[src/rtl/acra_err_corrector.sv]
// Checker/corrector for an ACRA approximate adder: recomputes the exact sum,
// reports the error against the approximate result and keeps running statistics.
module acra_err_corrector #(
   parameter int WIDTH = 8,
   parameter int CNT_W = 16
) (
   input  logic             clk,
   input  logic             rst,
   input  logic             clear,
   input  logic             in_valid,
   output logic             in_ready,
   input  logic [WIDTH-1:0] a,
   input  logic [WIDTH-1:0] b,
   input  logic             cin,
   input  logic             sapp,
   input  logic [WIDTH-1:0] approx_sum,
   input  logic             approx_cout,
   output logic             out_valid,
   input  logic             out_ready,
   output logic [WIDTH:0]   exact_sum,
   output logic             err_flag,
   output logic [WIDTH:0]   err_dist,
   output logic [CNT_W-1:0] sample_cnt,
   output logic [CNT_W-1:0] err_cnt,
   output logic [WIDTH:0]   max_err,
   output logic             hard_fault
);

   // Handshake: a transfer happens on a rising edge where valid && ready are
   // both high; a producer holding valid keeps its data stable until accepted.
   logic             s1_valid_q;
   logic [WIDTH-1:0] s1_a_q, s1_b_q;
   logic             s1_cin_q, s1_sapp_q;
   logic [WIDTH:0]   s1_approx_q;

   logic             s2_valid_q;
   logic [WIDTH:0]   s2_exact_q, s2_dist_q;
   logic             s2_flag_q, s2_sapp_q;

   logic [CNT_W-1:0] sample_cnt_q, sample_cnt_d;
   logic [CNT_W-1:0] err_cnt_q, err_cnt_d;
   logic [WIDTH:0]   max_err_q, max_err_d;
   logic             hard_fault_q, hard_fault_d;

   logic             advance, in_fire, out_fire;
   logic [WIDTH:0]   s1_exact, s1_dist;

   assign advance  = !s2_valid_q || out_ready;
   assign in_ready = advance || !s1_valid_q;
   assign in_fire  = in_valid && in_ready;
   assign out_fire = s2_valid_q && out_ready;

   assign s1_exact = {1'b0, s1_a_q} + {1'b0, s1_b_q} + {{WIDTH{1'b0}}, s1_cin_q};
   assign s1_dist  = (s1_exact >= s1_approx_q) ? (s1_exact - s1_approx_q)
                                               : (s1_approx_q - s1_exact);

   // clear takes priority over a same-cycle result handshake.
   always_comb begin
      sample_cnt_d = sample_cnt_q;
      err_cnt_d    = err_cnt_q;
      max_err_d    = max_err_q;
      hard_fault_d = hard_fault_q;
      if (out_fire && s2_flag_q && !s2_sapp_q)
         hard_fault_d = 1'b1;
      if (clear) begin
         sample_cnt_d = '0;
         err_cnt_d    = '0;
         max_err_d    = '0;
      end else if (out_fire) begin
         if (sample_cnt_q != '1)
            sample_cnt_d = sample_cnt_q + CNT_W'(1);
         if (s2_flag_q && (err_cnt_q != '1))
            err_cnt_d = err_cnt_q + CNT_W'(1);
         if (s2_dist_q > max_err_q)
            max_err_d = s2_dist_q;
      end
   end

   always_ff @(posedge clk) begin
      if (rst) begin
         s1_valid_q   <= 1'b0;
         s1_a_q       <= '0;
         s1_b_q       <= '0;
         s1_cin_q     <= 1'b0;
         s1_sapp_q    <= 1'b0;
         s1_approx_q  <= '0;
         s2_valid_q   <= 1'b0;
         s2_exact_q   <= '0;
         s2_dist_q    <= '0;
         s2_flag_q    <= 1'b0;
         s2_sapp_q    <= 1'b0;
         sample_cnt_q <= '0;
         err_cnt_q    <= '0;
         max_err_q    <= '0;
         hard_fault_q <= 1'b0;
      end else begin
         if (in_fire) begin
            s1_valid_q  <= 1'b1;
            s1_a_q      <= a;
            s1_b_q      <= b;
            s1_cin_q    <= cin;
            s1_sapp_q   <= sapp;
            s1_approx_q <= {approx_cout, approx_sum};
         end else if (advance) begin
            s1_valid_q  <= 1'b0;
         end
         if (advance) begin
            s2_valid_q <= s1_valid_q;
            s2_exact_q <= s1_exact;
            s2_dist_q  <= s1_dist;
            s2_flag_q  <= (s1_dist != '0);
            s2_sapp_q  <= s1_sapp_q;
         end
         sample_cnt_q <= sample_cnt_d;
         err_cnt_q    <= err_cnt_d;
         max_err_q    <= max_err_d;
         hard_fault_q <= hard_fault_d;
      end
   end

   assign out_valid  = s2_valid_q;
   assign exact_sum  = s2_exact_q;
   assign err_flag   = s2_flag_q;
   assign err_dist   = s2_dist_q;
   assign sample_cnt = sample_cnt_q;
   assign err_cnt    = err_cnt_q;
   assign max_err    = max_err_q;
   assign hard_fault = hard_fault_q;

endmodule

[config.mk]
export PLATFORM = ihp-sg13g2
export DESIGN_NAME = acra_err_corrector
export DESIGN_NICKNAME = d
export VERILOG_FILES = /design/src/rtl/acra_err_corrector.sv
export SDC_FILE = /design/constraint.sdc
export NUM_CORES = 1
export LEC_CHECK = 0
export BUFFER_PORTS_ARGS = -buffer_cell sg13g2_buf_4
export CELL_PAD_IN_SITES_DETAIL_PLACEMENT = 0
export CELL_PAD_IN_SITES_GLOBAL_PLACEMENT = 1
export CORE_MARGIN = 24
export CORE_UTILIZATION = 45
export DETAILED_ROUTE_END_ITERATION = 10
export PLACE_DENSITY_LB_ADDON = 0.05
export RECOVER_POWER = 100
export SLEW_MARGIN = 20
export SYNTH_ARGS = -nofsm -noshare
export SYNTH_HDL_FRONTEND = slang
export SYNTH_SLANG_ARGS = --single-unit
[constraint.sdc]
create_clock -name clk -period 2.9 [get_ports clk]
set_input_delay 0.145 -clock clk [delete_from_list [all_inputs] [get_ports clk]]
set_output_delay 0.145 -clock clk [all_outputs]
set_load 0.05 [all_outputs]
After elaboration in Yosys (flattened, before gate mapping):

Cells that the tools add are included.

* bits in registers: 91
* input bits: 32
* output and inout bits: 63

* add/subtract/negate cells: 6
* magnitude comparators: 2
* eq/ne operators: 2
* multiplexer cells: 3
* reductions and logical operators: 16

Operators with widths (count)
* 16-bit by 1-bit adder with 16-bit output, second input constant: 2
* 16-bit inequality test, second input constant: 2
* 9-bit subtractor: 2
* 8-bit by 8-bit adder with 9-bit output: 1
* 9-bit by 1-bit adder with 9-bit output: 1
* 9-bit greater-or-equal comparator: 1
* 9-bit > comparator: 1
* 9-bit 2-to-1 mux: 1
* 9-bit nonzero test: 1
* 2-bit AND reduction: 3
* 1-bit logical AND: 5
* 1-bit zero test: 3
* 1-bit logical OR: 2
* 1-bit 2-to-1 mux: 2
* 2-bit nonzero test: 1
* 2-bit OR reduction: 1

Logic depth before layout (Yosys ltp):

Gate-level depths: netlist of the first run.

* depth in word-level cells: 5
* mapped depth: 17

Worst setup path before layout of the first run:

OpenSTA, ideal clock, no wires.

* kind: register to register
* from: register s1_cin_q
* to: register s2_dist_q[6], in the netlist err_dist[6]
* setup time: 122 ps
* data arrival time: 2071 ps
* data required time: 2778 ps
* slack: 708 ps
* cell stages (with the launch flop): 17
* clock period less this slack: 2192 ps
* path through: dfrbpq_1 buf_8 o21ai_1 nand2_1 a221oi_1 buf_2 xnor2_1 nand2_1 o21ai_1 a221oi_1 o21ai_1 a22oi_1 o21ai_1 buf_4 mux2_2 mux2_1 o21ai_1

* longest elaborated chain between the ends: 3
* elaborated cells on any way between the ends: 5

Ends and longest elaborated chain
* from (decl): RTL line 33 `logic s1_cin_q, s1_sapp_q;`
* from (signal assigned): RTL line 101 `s1_cin_q <= cin;`
* 9-bit by 1-bit adder with 9-bit output *: RTL line 53 `assign s1_exact = {1'b0, s1_a_q} + {1'b0, s1_b_q} + {{WIDTH{1'b0}}, s1_cin_q};`
* 9-bit subtractor, or another cell as far along: RTL line 55 `: (s1_approx_q - s1_exact);`
* 9-bit 2-to-1 mux *: RTL line 54 `assign s1_dist = (s1_exact >= s1_approx_q) ? (s1_exact - s1_approx_q)`
* to (signal assigned): RTL line 110 `s2_dist_q <= s1_dist;`
* to (decl): RTL line 37 `logic [WIDTH:0] s2_exact_q, s2_dist_q;`

Mark *: on every way between the ends. The rest lies on a longest branch, timed or not.
A chain may end at the register's enable or synchronous reset.

Worst setup path in the final report of the first run:

* from: register s1_b_q[0]
* to: register s2_dist_q[6], in the netlist err_dist[6]

* longest elaborated chain between the ends: 4
* elaborated cells on any way between the ends: 6

Ends and longest elaborated chain
* from (decl): RTL line 32 `logic [WIDTH-1:0] s1_a_q, s1_b_q;`
* from (signal assigned): RTL line 83 `s1_b_q <= '0;`
* from (signal assigned): RTL line 100 `s1_b_q <= b;`
* 8-bit by 8-bit adder with 9-bit output *: RTL line 53
* 9-bit by 1-bit adder with 9-bit output *: RTL line 53
* 9-bit subtractor, or another cell as far along: RTL line 55
* 9-bit 2-to-1 mux *: RTL line 54

Marks and branches as above.

==> metrics.cfg, run 1 <==
[status]
run_status = finished with violations
failed_checks = fanout limit

[power_and_ir_drop]
p_per_area_nw_per_um2 = 283.3
combPwrFrac_pct = 13.2
p_leak_nw = 661.0
power_frac_clock_pct = 35.0
p_seq_share_pct = 51.8
p_int_w = 0.002798
peakVddDrop_mv = 3.281
power_switching_w = 0.0007140
sw_frac_of_total_pct = 20.33

[grt]
grt_max_degree = 17
grt_pass1_vias = 5112
grt_overflow = 0
grt_use_total_pct = 6.869
grt_pass1_wl_um = 31440
antenna_found_initial = 0

[critical_path]
crit_chain = o21ai_1 > nand2_1 > a221oi_1 > buf_1 > buf_1 > xnor2_1 > buf_1 > nand2_1 > o21ai_1 > a221oi_1 > o21ai_1 > a22oi_1 > o21ai_1 > buf_1 > mux2_2 > mux2_1 > o21ai_1
cpPeakStageDelay_ns = 0.25
crit_type = reg2reg
crit_slowest_cell = dfrbpq_1
cp_common_cell = o21ai_1
worstPathArrival_ns = 2.82
path_buf_inv = 4
crit_fanout = 8
crit_path_start_kind = flip-flop
path_delay_family = compound AO/OA/AOI/OAI gates
crit_path_end_kind = flip-flop
critical_path_required_ns = 3.08

[sta]
period_share_pct = 91.05
rsz0062_at_grt = no
worst_slack_ns = 0.2594
setup_tns_ns = 0
fin_crit_ns = 2.641
tightestPinTransition_ns = 0.3671
drv_fanout = 1
fmax_mhz = 378.7
setup_violations = 0
finalClockSkew_ns = 0.006269
report.final.slew_viol_count = 0
finalHoldViolations = 0
slew_headroom_pct = 85.36

[route]
detail_route.wl_per_cell_um = 21.62
viasPerCell = 5.529
dr_total_vias = 4976
drcViolationCount = 0
dr_wl_metal4_um = 228
drt_iter0_markers = 161
dr_wl_metal3_um = 9332
drt_wl_total_um = 19460
drtAntennaViolNets = 0
wl_metal2_um = 9891
drtPass1Iterations = 4

[cts]
clk_latency_ns = 0.30
cts_root_buf = buf_8
clkSlewWorstSetupHoldPaths_ns = 0.03
htreeDepth = 4
cts_sinks = 91
clk_path_buf_depth = 2
cts_tree = done
cts_buffers = 17

[place]
pre_cts_slack_ns = 0.1376
placedCellCount = 864
port_buffers = 94
gp_congestion = 0.5381
place_area_sq_um = 11920
place_hpwl_um = 15760

[hold_path]
hold_class = in2reg

[logic_synthesis]
syn_inst = 688
synth_seq_area_share_pct = 43.85
syn-cell-area_sq_um = 10170
synth-warning-count = 1
syn-mean-instance-area_sq_um = 14.78
synth_cell_types = 37
synth_ff_type = dfrbpq_1
synth_seq_cells = 91

[layout]
syn2layout_area_growth_pct = 21.95
mostFrequentLayoutCells = nand2_1 (110), buf_1 (109), dfrbpq_1 (91), tiehi (91), nor2_1 (82)
stdcell_count = 900
final_core_util_pct = 55.98
stdcell_area_sq_um = 12400
num-nets-final = 929
drive_gt1_share_pct = 6.556
antennaDiodeCount = 0
final_common_cell = nand2_1

[job]
maxCapViolations = 0

[floorplan]
io_pins = 95
die_h_um = 198.3
start_util_pct = 45.90
core.rowCount = 39
die-width_um = 198.3
dieArea_sq_um = 39320
core-area_sq_um = 22150
tap_cells = 0

==> power groups by stage <==
stage	combinational, W	sequential (W)	clock (W)
CTS	0.000492	0.00182	0.00125
finish	0.000465	0.00182	0.00123
global placement	0.000477	0.00184	0
floorplan	0.000313	0.00188	0
global route	0.000516	0.00183	0.00130
detailed placement	0.000483	0.00184	0
==> worst paths after layout <==
| path | endpoint | depth (start not counted) | slack (ns) | start |
|---|---|---|---|---|
| setup reg to reg | err_dist[6] | 17 | 0.26 | s1_b_q[0] |
| setup / recovery | err_dist[6] | 17 | 0.26 | s1_b_q[0] |
| hold reg to reg | s1_a_q[5] | 2 | 0.30 | s1_a_q[5] |
| hold / removal | s1_approx_q[1] | 3 | 0.01 | approx_sum[1] |
==> cell type report <==
cell class	instances	area, sq um
clock buffer	17	749.3
clock inverter	5	27.22
fill	1294	9751
inverter	25	136.1
multi-input combinational	523	4995
sequential	91	4458
tie	91	660.4
timing repair buffer	148	1372
==> registers in the layout, indices dropped and copies added (netlist names), 8 cells and up <==
| name | count |
|---|---|
| err_cnt | 16 |
| err_dist | 9 |
| exact_sum | 9 |
| max_err | 9 |
| s1_a_q | 8 |
| s1_approx_q | 9 |
| s1_b_q | 8 |
| sample_cnt | 16 |
==> layer usage <==
| metal | part of all wire, % | track usage (%) | vias up |
|---|---|---|---|
| Metal5 | 0.015 | 0 | - |
| Metal4 | 1.2 | 0 | 2 |
| Metal3 | 48 | 11.87 | 72 |
| Metal2 | 51 | 16.01 | 2212 |
| Metal1 | - | - | 2690 |
==> worst reg2reg max path, stage by stage, from the launching register on <==
cell and delay [ns]:
dfrbpq_1 0.25, o21ai_1 0.24, nand2_1 0.10, a221oi_1 0.15
buf_1 0.16, buf_1 0.10, xnor2_1 0.09, buf_1 0.15
nand2_1 0.07, o21ai_1 0.13, a221oi_1 0.16, o21ai_1 0.13
a22oi_1 0.09, o21ai_1 0.09, buf_1 0.20, mux2_2 0.23
mux2_1 0.14, o21ai_1 0.04
==> cell families (layout without fill, tap and decap cells) <==
logic type	Yosys count	count (layout)	synth area share, %
buffers and inverters	73	195	6.836
XOR/XNOR	53	53	7.568
AO/OA/AOI/OAI	127	127	12.24
multiplexers	12	12	2.160
other	1	91	0.07139
flip-flops	91	91	43.85
AND/OR/NAND/NOR	331	331	27.27
==> stage by stage <==
stage	hold WS (ns)	power, W
floorplan	0.2508	0.002193
finish	0.01425	0.003513
detailed placement	0.2976	0.002322
global placement	0.2870	0.002314
CTS	0.0004677	0.003570
global route	0.0004950	0.003648
==> cells in the mapped netlist, types with 12 or more instances <==
| cell type | number | area, sq um |
|---|---|---|
| a21oi_1 | 68 | 616.9 |
| nand4_1 | 18 | 196.0 |
| buf_1 | 32 | 232.2 |
| nor3_1 | 23 | 208.7 |
| o21ai_1 | 35 | 317.5 |
| nor2_1 | 81 | 587.9 |
| nand2_1 | 110 | 798.3 |
| nand2b_1 | 22 | 199.6 |
| xor2_1 | 23 | 333.8 |
| nor2b_1 | 12 | 108.9 |
| dfrbpq_1 | 91 | 4458 |
| nand3_1 | 18 | 163.3 |
| inv_1 | 25 | 136.1 |
| xnor2_1 | 30 | 435.5 |
| and2_1 | 16 | 145.2 |
==> timing repair <==
action                                 in CTS  in global routing
endpoints found under the hold margin       8                  0
setup buffers                               0                  6
setup endpoints to repair                   0                  8
hold buffers                                8                  0
resized for setup                           0                  0
Note: power is estimated with default switching activity, not from simulation.
==> run 2, diff against run 1 <==
Settings changed: CORE_UTILIZATION 45 to 41, GPL_TIMING_DRIVEN from default to 0.
Clock period 2.9 ns to 2.25 ns, I/O delays scaled along.
==> run 2 against run 1 <==
Effect of this change:
- the run ends with fanout limit, setup timing unresolved
- total power grew 32%
- cell area increased by 8.0%
- flip-flop and latch count is the same
- largest cell class unchanged
- critical path type unchanged
- core utilization fell by 1.1 points
==> metrics.cfg, run 2 (synthesis gave the netlist of run 1 again) <==
[critical_path]
r2r_start = s1_cin_q
crit_slowest_cell = mux2_2
path_buf_inv = 6
cp_common_cell = o21ai_1
path_delay_family = compound AO/OA/AOI/OAI gates
crit_fanout = 7
critical_path_required_ns = 2.43
crit_start = s1_cin_q
cpPeakStageDelay_ns = 0.20
crit_path_start_kind = flip-flop
crit_type = reg2reg
crit_chain = buf_8 > buf_1 > buf_1 > xnor2_1 > or2_1 > a21oi_1 > nor3_1 > a221oi_1 > buf_2 > o21ai_1 > a221oi_1 > buf_2 > o21ai_1 > a22oi_1 > o21ai_1 > buf_4 > mux2_2 > mux2_1 > o21ai_1
worstPathArrival_ns = 2.68
crit_path_end_kind = flip-flop

[grt]
use_metal3_pct = 12.19
grt_overflow = 0
grt_max_degree = 17
grt_pass1_vias = 5499
metal4_usage_pct = 0
gr-max-usage-layer = Metal2
grt_use_total_pct = 7.371
antenna_found_initial = 0
grt_use_metal2_pct = 17.88
grt_pass1_wl_um = 35280

[floorplan]
tap_cells = 0
die-width_um = 205.5
io_pins = 95
start_util_pct = 41.66
core-area_sq_um = 24400
dieArea_sq_um = 42220
die_h_um = 205.5
core.rowCount = 41

[layout]
final_core_util_pct = 54.87
syn2layout_area_growth_pct = 31.70
stdcell_area_sq_um = 13390
fillers = 1410
stdcell_count = 977
drive_gt1_share_pct = 9.110
antennaDiodeCount = 0
final_common_cell = buf_1
num-nets-final = 1006
mostFrequentLayoutCells = buf_1 (145), nand2_1 (110), tiehi (91), dfrbpq_1 (89), nor2_1 (80)

[cts]
clkSlewWorstSetupHoldPaths_ns = 0.03
clk_latency_ns = 0.30
cts_tree = done
clk_path_buf_depth = 2
cts_buffers = 17
cts_sinks = 91
cts_root_buf = buf_8
htreeDepth = 4

[sta]
tightestPinTransition_ns = 0.2931
drv_fanout = 1
rsz0062_at_grt = yes
setup_violations = 8
worst_slack_ns = -0.2553
fmax_mhz = 399.2
fin_crit_ns = 2.505
timing.hold.ws_ns = 0.02877
period_share_pct = 111.3
report.final.slew_viol_count = 0
finalHoldViolations = 0
finalClockSkew_ns = 0.002320
slew_headroom_pct = 88.31

[status]
failed_checks = fanout limit, setup timing
run_status = finished with violations

[route]
wl_metal2_um = 12000
drcViolationCount = 0
dr_wl_metal4_um = 519
detail_route.wl_per_cell_um = 23.37
dr_wl_metal3_um = 10310
drtPass1Iterations = 4
drtAntennaViolNets = 0
drt_wl_total_um = 22830
dr_total_vias = 5353
drt_iter0_markers = 277
viasPerCell = 5.479

[power_and_ir_drop]
fin_total_pwr_w = 0.004634
p_per_area_nw_per_um2 = 346.1
p_leak_nw = 758.4
peakVddDrop_mv = 9.614

[hold_path]
hold_class = in2reg
min_from = out_ready

[job]
maxCapViolations = 0

[place]
place_hpwl_um = 18010
port_buffers = 93
placedCellCount = 901
gp_congestion = 0.5468
place_area_sq_um = 12390

-- run 2: cell types whose count changed in the layout (fill, tap and decap cells not counted), sizes merged --
cell and delta:
buf +57, dlygate4sd3 +20
-- run 2: final cells by class --
class	count	area (sq um)	share of cell area, %
flip-flops and latches	91	4462	33.32
plain buffers	47	528.0	3.944
repair buffers	178	1794	13.40
clock buffers	17	749.3	5.597
multi-input cells	523	5031	37.58
tie cells	91	660.4	4.933
clock inverters	5	27.22	0.2033
inverters	25	136.1	1.016
-- run 2: metal layers --
layer / vias up / share of wire [%]
Metal1: 2849 / -
Metal2: 2388 / 53
Metal3: 116 / 45
Metal4: 0 / 2.3
Metal5: - / 0
-- run 2: power by group --
part	total [W]	switching (W)	internal [W]
Clock	0.00158	0.000513	0.00107
Sequential	0.00234	0.0000461	0.00229
Combinational	0.000714	0.000403	0.000311
-- run 2: what timing repair did --
action                                 CTS  global route
setup buffers                           12            15
resized for setup                        7             3
endpoints found under the hold margin   28             0
setup endpoints to repair                8            15
hold buffers                            28             0
pin swaps                               14            15
-- run 2: tightest hold or removal path, delay by kind of cell --
family / cells / cell delay, ns
AND/OR/NAND/NOR: 1 / 0.05
buffers and inverters: 1 / 0.07
AO/OA/AOI/OAI: 1 / 0.06
-- run 2: worst paths after layout --
check | depth (start not counted) | slack (ns) | to
worst max-delay path | 19 | -0.26 | err_dist[6]
worst min-delay path | 3 | 0.03 | max_err[8]
worst max register to register | 19 | -0.26 | err_dist[6]
worst min register to register | 2 | 0.29 | exact_sum[0]
-- run 2: through the flow --
| stage | setup WS [ns] | setup TNS [ns] |
|---|---|---|
| floorplan | 0.05789 | 0 |
| global placement | -0.3495 | -2.594 |
| detailed placement | -0.4956 | -3.720 |
| CTS | -0.1749 | -1.166 |
| global route | -0.4190 | -3.179 |
| finish | -0.2553 | -1.809 |
==> run 3, diff against run 2 <==
Settings changed: CELL_PAD_IN_SITES_DETAIL_PLACEMENT 0 to 1, CELL_PAD_IN_SITES_GLOBAL_PLACEMENT 1 to 2, CORE_UTILIZATION 41 to 33.
==> run 3 against run 2 <==
Effect of this change:
- the run still ends with fanout limit, setup timing unresolved
- core utilization down 9.5 points
- total power is 0.83% higher
- register-to-register slack better by 0.09 ns
- largest cell class unchanged
- largest power group unchanged
- highest routed layer unchanged
==> metrics.cfg, run 3 (synthesis gave the netlist of run 1 again) <==
[status]
run_status = finished with violations
failed_checks = fanout limit, setup timing

[cts]
cts_buffers = 17
clk_path_buf_depth = 2
cts_sinks = 91
htreeDepth = 4
cts_tree = done
clk_latency_ns = 0.30
clkSlewWorstSetupHoldPaths_ns = 0.03
cts_root_buf = buf_8

[sta]
rsz0062_at_grt = yes
worst_slack_ns = -0.1604
timing.hold.ws_ns = 0.1737
tightestPinTransition_ns = 0.3188
slew_headroom_pct = 87.28
setup_violations = 8
finalClockSkew_ns = 0.005686
setup_tns_ns = -1.055
report.final.slew_viol_count = 0
finalHoldViolations = 0
drv_fanout = 1
fin_crit_ns = 2.410
period_share_pct = 107.1
fmax_mhz = 414.9

[place]
place_area_sq_um = 12390
port_buffers = 93
place_hpwl_um = 20450
gp_congestion = 0.5356

[critical_path]
crit_start = s1_a_q[2]
path_delay_family = simple AND/OR/NAND/NOR gates
worstPathArrival_ns = 2.59
crit_chain = buf_8 > buf_16 > buf_2 > nor2b_1 > nand3_1 > nand4_1 > nor3_2 > nand2_2 > o21ai_1 > a221oi_1 > buf_2 > o21ai_1 > a22oi_1 > o21ai_1 > buf_4 > mux2_2 > mux2_1 > o21ai_1
path_depth = 18
path_buf_inv = 5
r2r_slack_ns = -0.16
critical_path_required_ns = 2.43
crit_type = reg2reg
cp_common_cell = o21ai_1
crit_slowest_cell = nor3_2
crit_path_end_kind = flip-flop
r2r-end = err_dist[6]
crit_path_start_kind = flip-flop
crit_fanout = 7
r2r_start = s1_a_q[2]
endpoint = err_dist[6]
cpPeakStageDelay_ns = 0.20
r2r_cells = 18

[route]
dr_total_vias = 5349
drt_iter0_markers = 210
drcViolationCount = 0
drt_wl_total_um = 25960
detail_route.wl_per_cell_um = 26.36
wl_metal2_um = 14390
drtPass1Iterations = 4
dr_wl_metal4_um = 282
dr_wl_metal3_um = 11290
viasPerCell = 5.430
drtAntennaViolNets = 0

[floorplan]
dieArea_sq_um = 49960
io_pins = 95
start_util_pct = 34.11
tap_cells = 0
core.rowCount = 45
die-width_um = 223.5
core-area_sq_um = 29800
die_h_um = 223.5

[grt]
grt_max_degree = 17
grt_overflow = 0
grt_use_total_pct = 6.979
grt_pass1_vias = 5769
antenna_found_initial = 0
grt_pass1_wl_um = 40280

[power_and_ir_drop]
peakVddDrop_mv = 5.548
power_switching_w = 0.0009919
combPwrFrac_pct = 15.8
power_frac_clock_pct = 34.2
p_leak_nw = 1004
p_int_w = 0.003680
p_seq_share_pct = 50.0
sw_frac_of_total_pct = 21.23
p_per_area_nw_per_um2 = 345.4

[layout]
num-nets-final = 1014
stdcell_area_sq_um = 13530
fillers = 2134
mostFrequentLayoutCells = buf_1 (147), nand2_1 (109), tiehi (91), dfrbpq_1 (89), nor2_1 (78)
antennaDiodeCount = 0
drive_gt1_share_pct = 9.949
syn2layout_area_growth_pct = 33.07
final_common_cell = buf_1

[job]
maxCapViolations = 0

[hold_path]
hold_class = in2reg

## run 3: stage by stage
step	power [W]	util [%]	worst slack (ns)	cells
after floorplan	0.002827	-	0.05789	778
after global placement	0.003028	40.83	-0.4026	871
after detailed placement	0.003062	41.56	-0.4875	901
after CTS	0.004729	46.22	-0.1803	967
after global routing	0.004861	45.39	-0.3206	985
final	0.004673	45.39	-0.1604	985
## run 3: cell type report
type / instances / area (sq um) / area share [%]
Multi-Input combinational cell: 523 / 5048 / 37.31
Sequential cell: 91 / 4462 / 32.98
Timing Repair Buffer: 187 / 1941 / 14.35
Clock buffer: 17 / 749.3 / 5.539
Tie cell: 91 / 660.4 / 4.882
Buffer: 46 / 504.4 / 3.729
Inverter: 25 / 136.1 / 1.006
Clock inverter: 5 / 27.22 / 0.2012
## run 3: metal layers
layer | part of all wire (%) | track usage [%]
Metal5 | 0 | 0
Metal2 | 55 | 17.48
Metal3 | 43 | 11.01
Metal4 | 1.1 | 0.09469
## run 3: worst min-delay path, delay by kind of cell
family	cells	cell delay, ns
buf+inv	2	0.19
simple gates	2	0.13
## run 3: how the worst min path moves through the flow
stage                           to          start  slack [ns]  cells after the start
finish                 err_cnt[14]          clear        0.17                      4
global route           err_cnt[14]          clear        0.19                      4
CTS                 s1_approx_q[7]  approx_sum[7]      0.0008                      3
detailed placement       s1_b_q[7]           b[7]        0.29                      3
global placement         s1_a_q[7]           a[7]        0.28                      3
floorplan                s1_a_q[0]           a[0]        0.22                      2
## run 3: power groups by stage
stage	Clock, W	Combinational (W)	Sequential [W]
2_1_floorplan	0	0.000403	0.00242
3_3_place_gp	0	0.000669	0.00236
3_5_place_dp	0	0.000700	0.00236
4_1_cts	0.00163	0.000751	0.00234
5_1_grt	0.00170	0.000816	0.00235
6_report	0.00160	0.000739	0.00234
## run 3: repair_timing
action	in CTS	in global routing
endpoints found under the hold margin	27	2
endpoints found under the setup margin	9	16
pin swaps	18	14
hold buffers	27	2
setup buffers	18	17
resized for setup	11	13
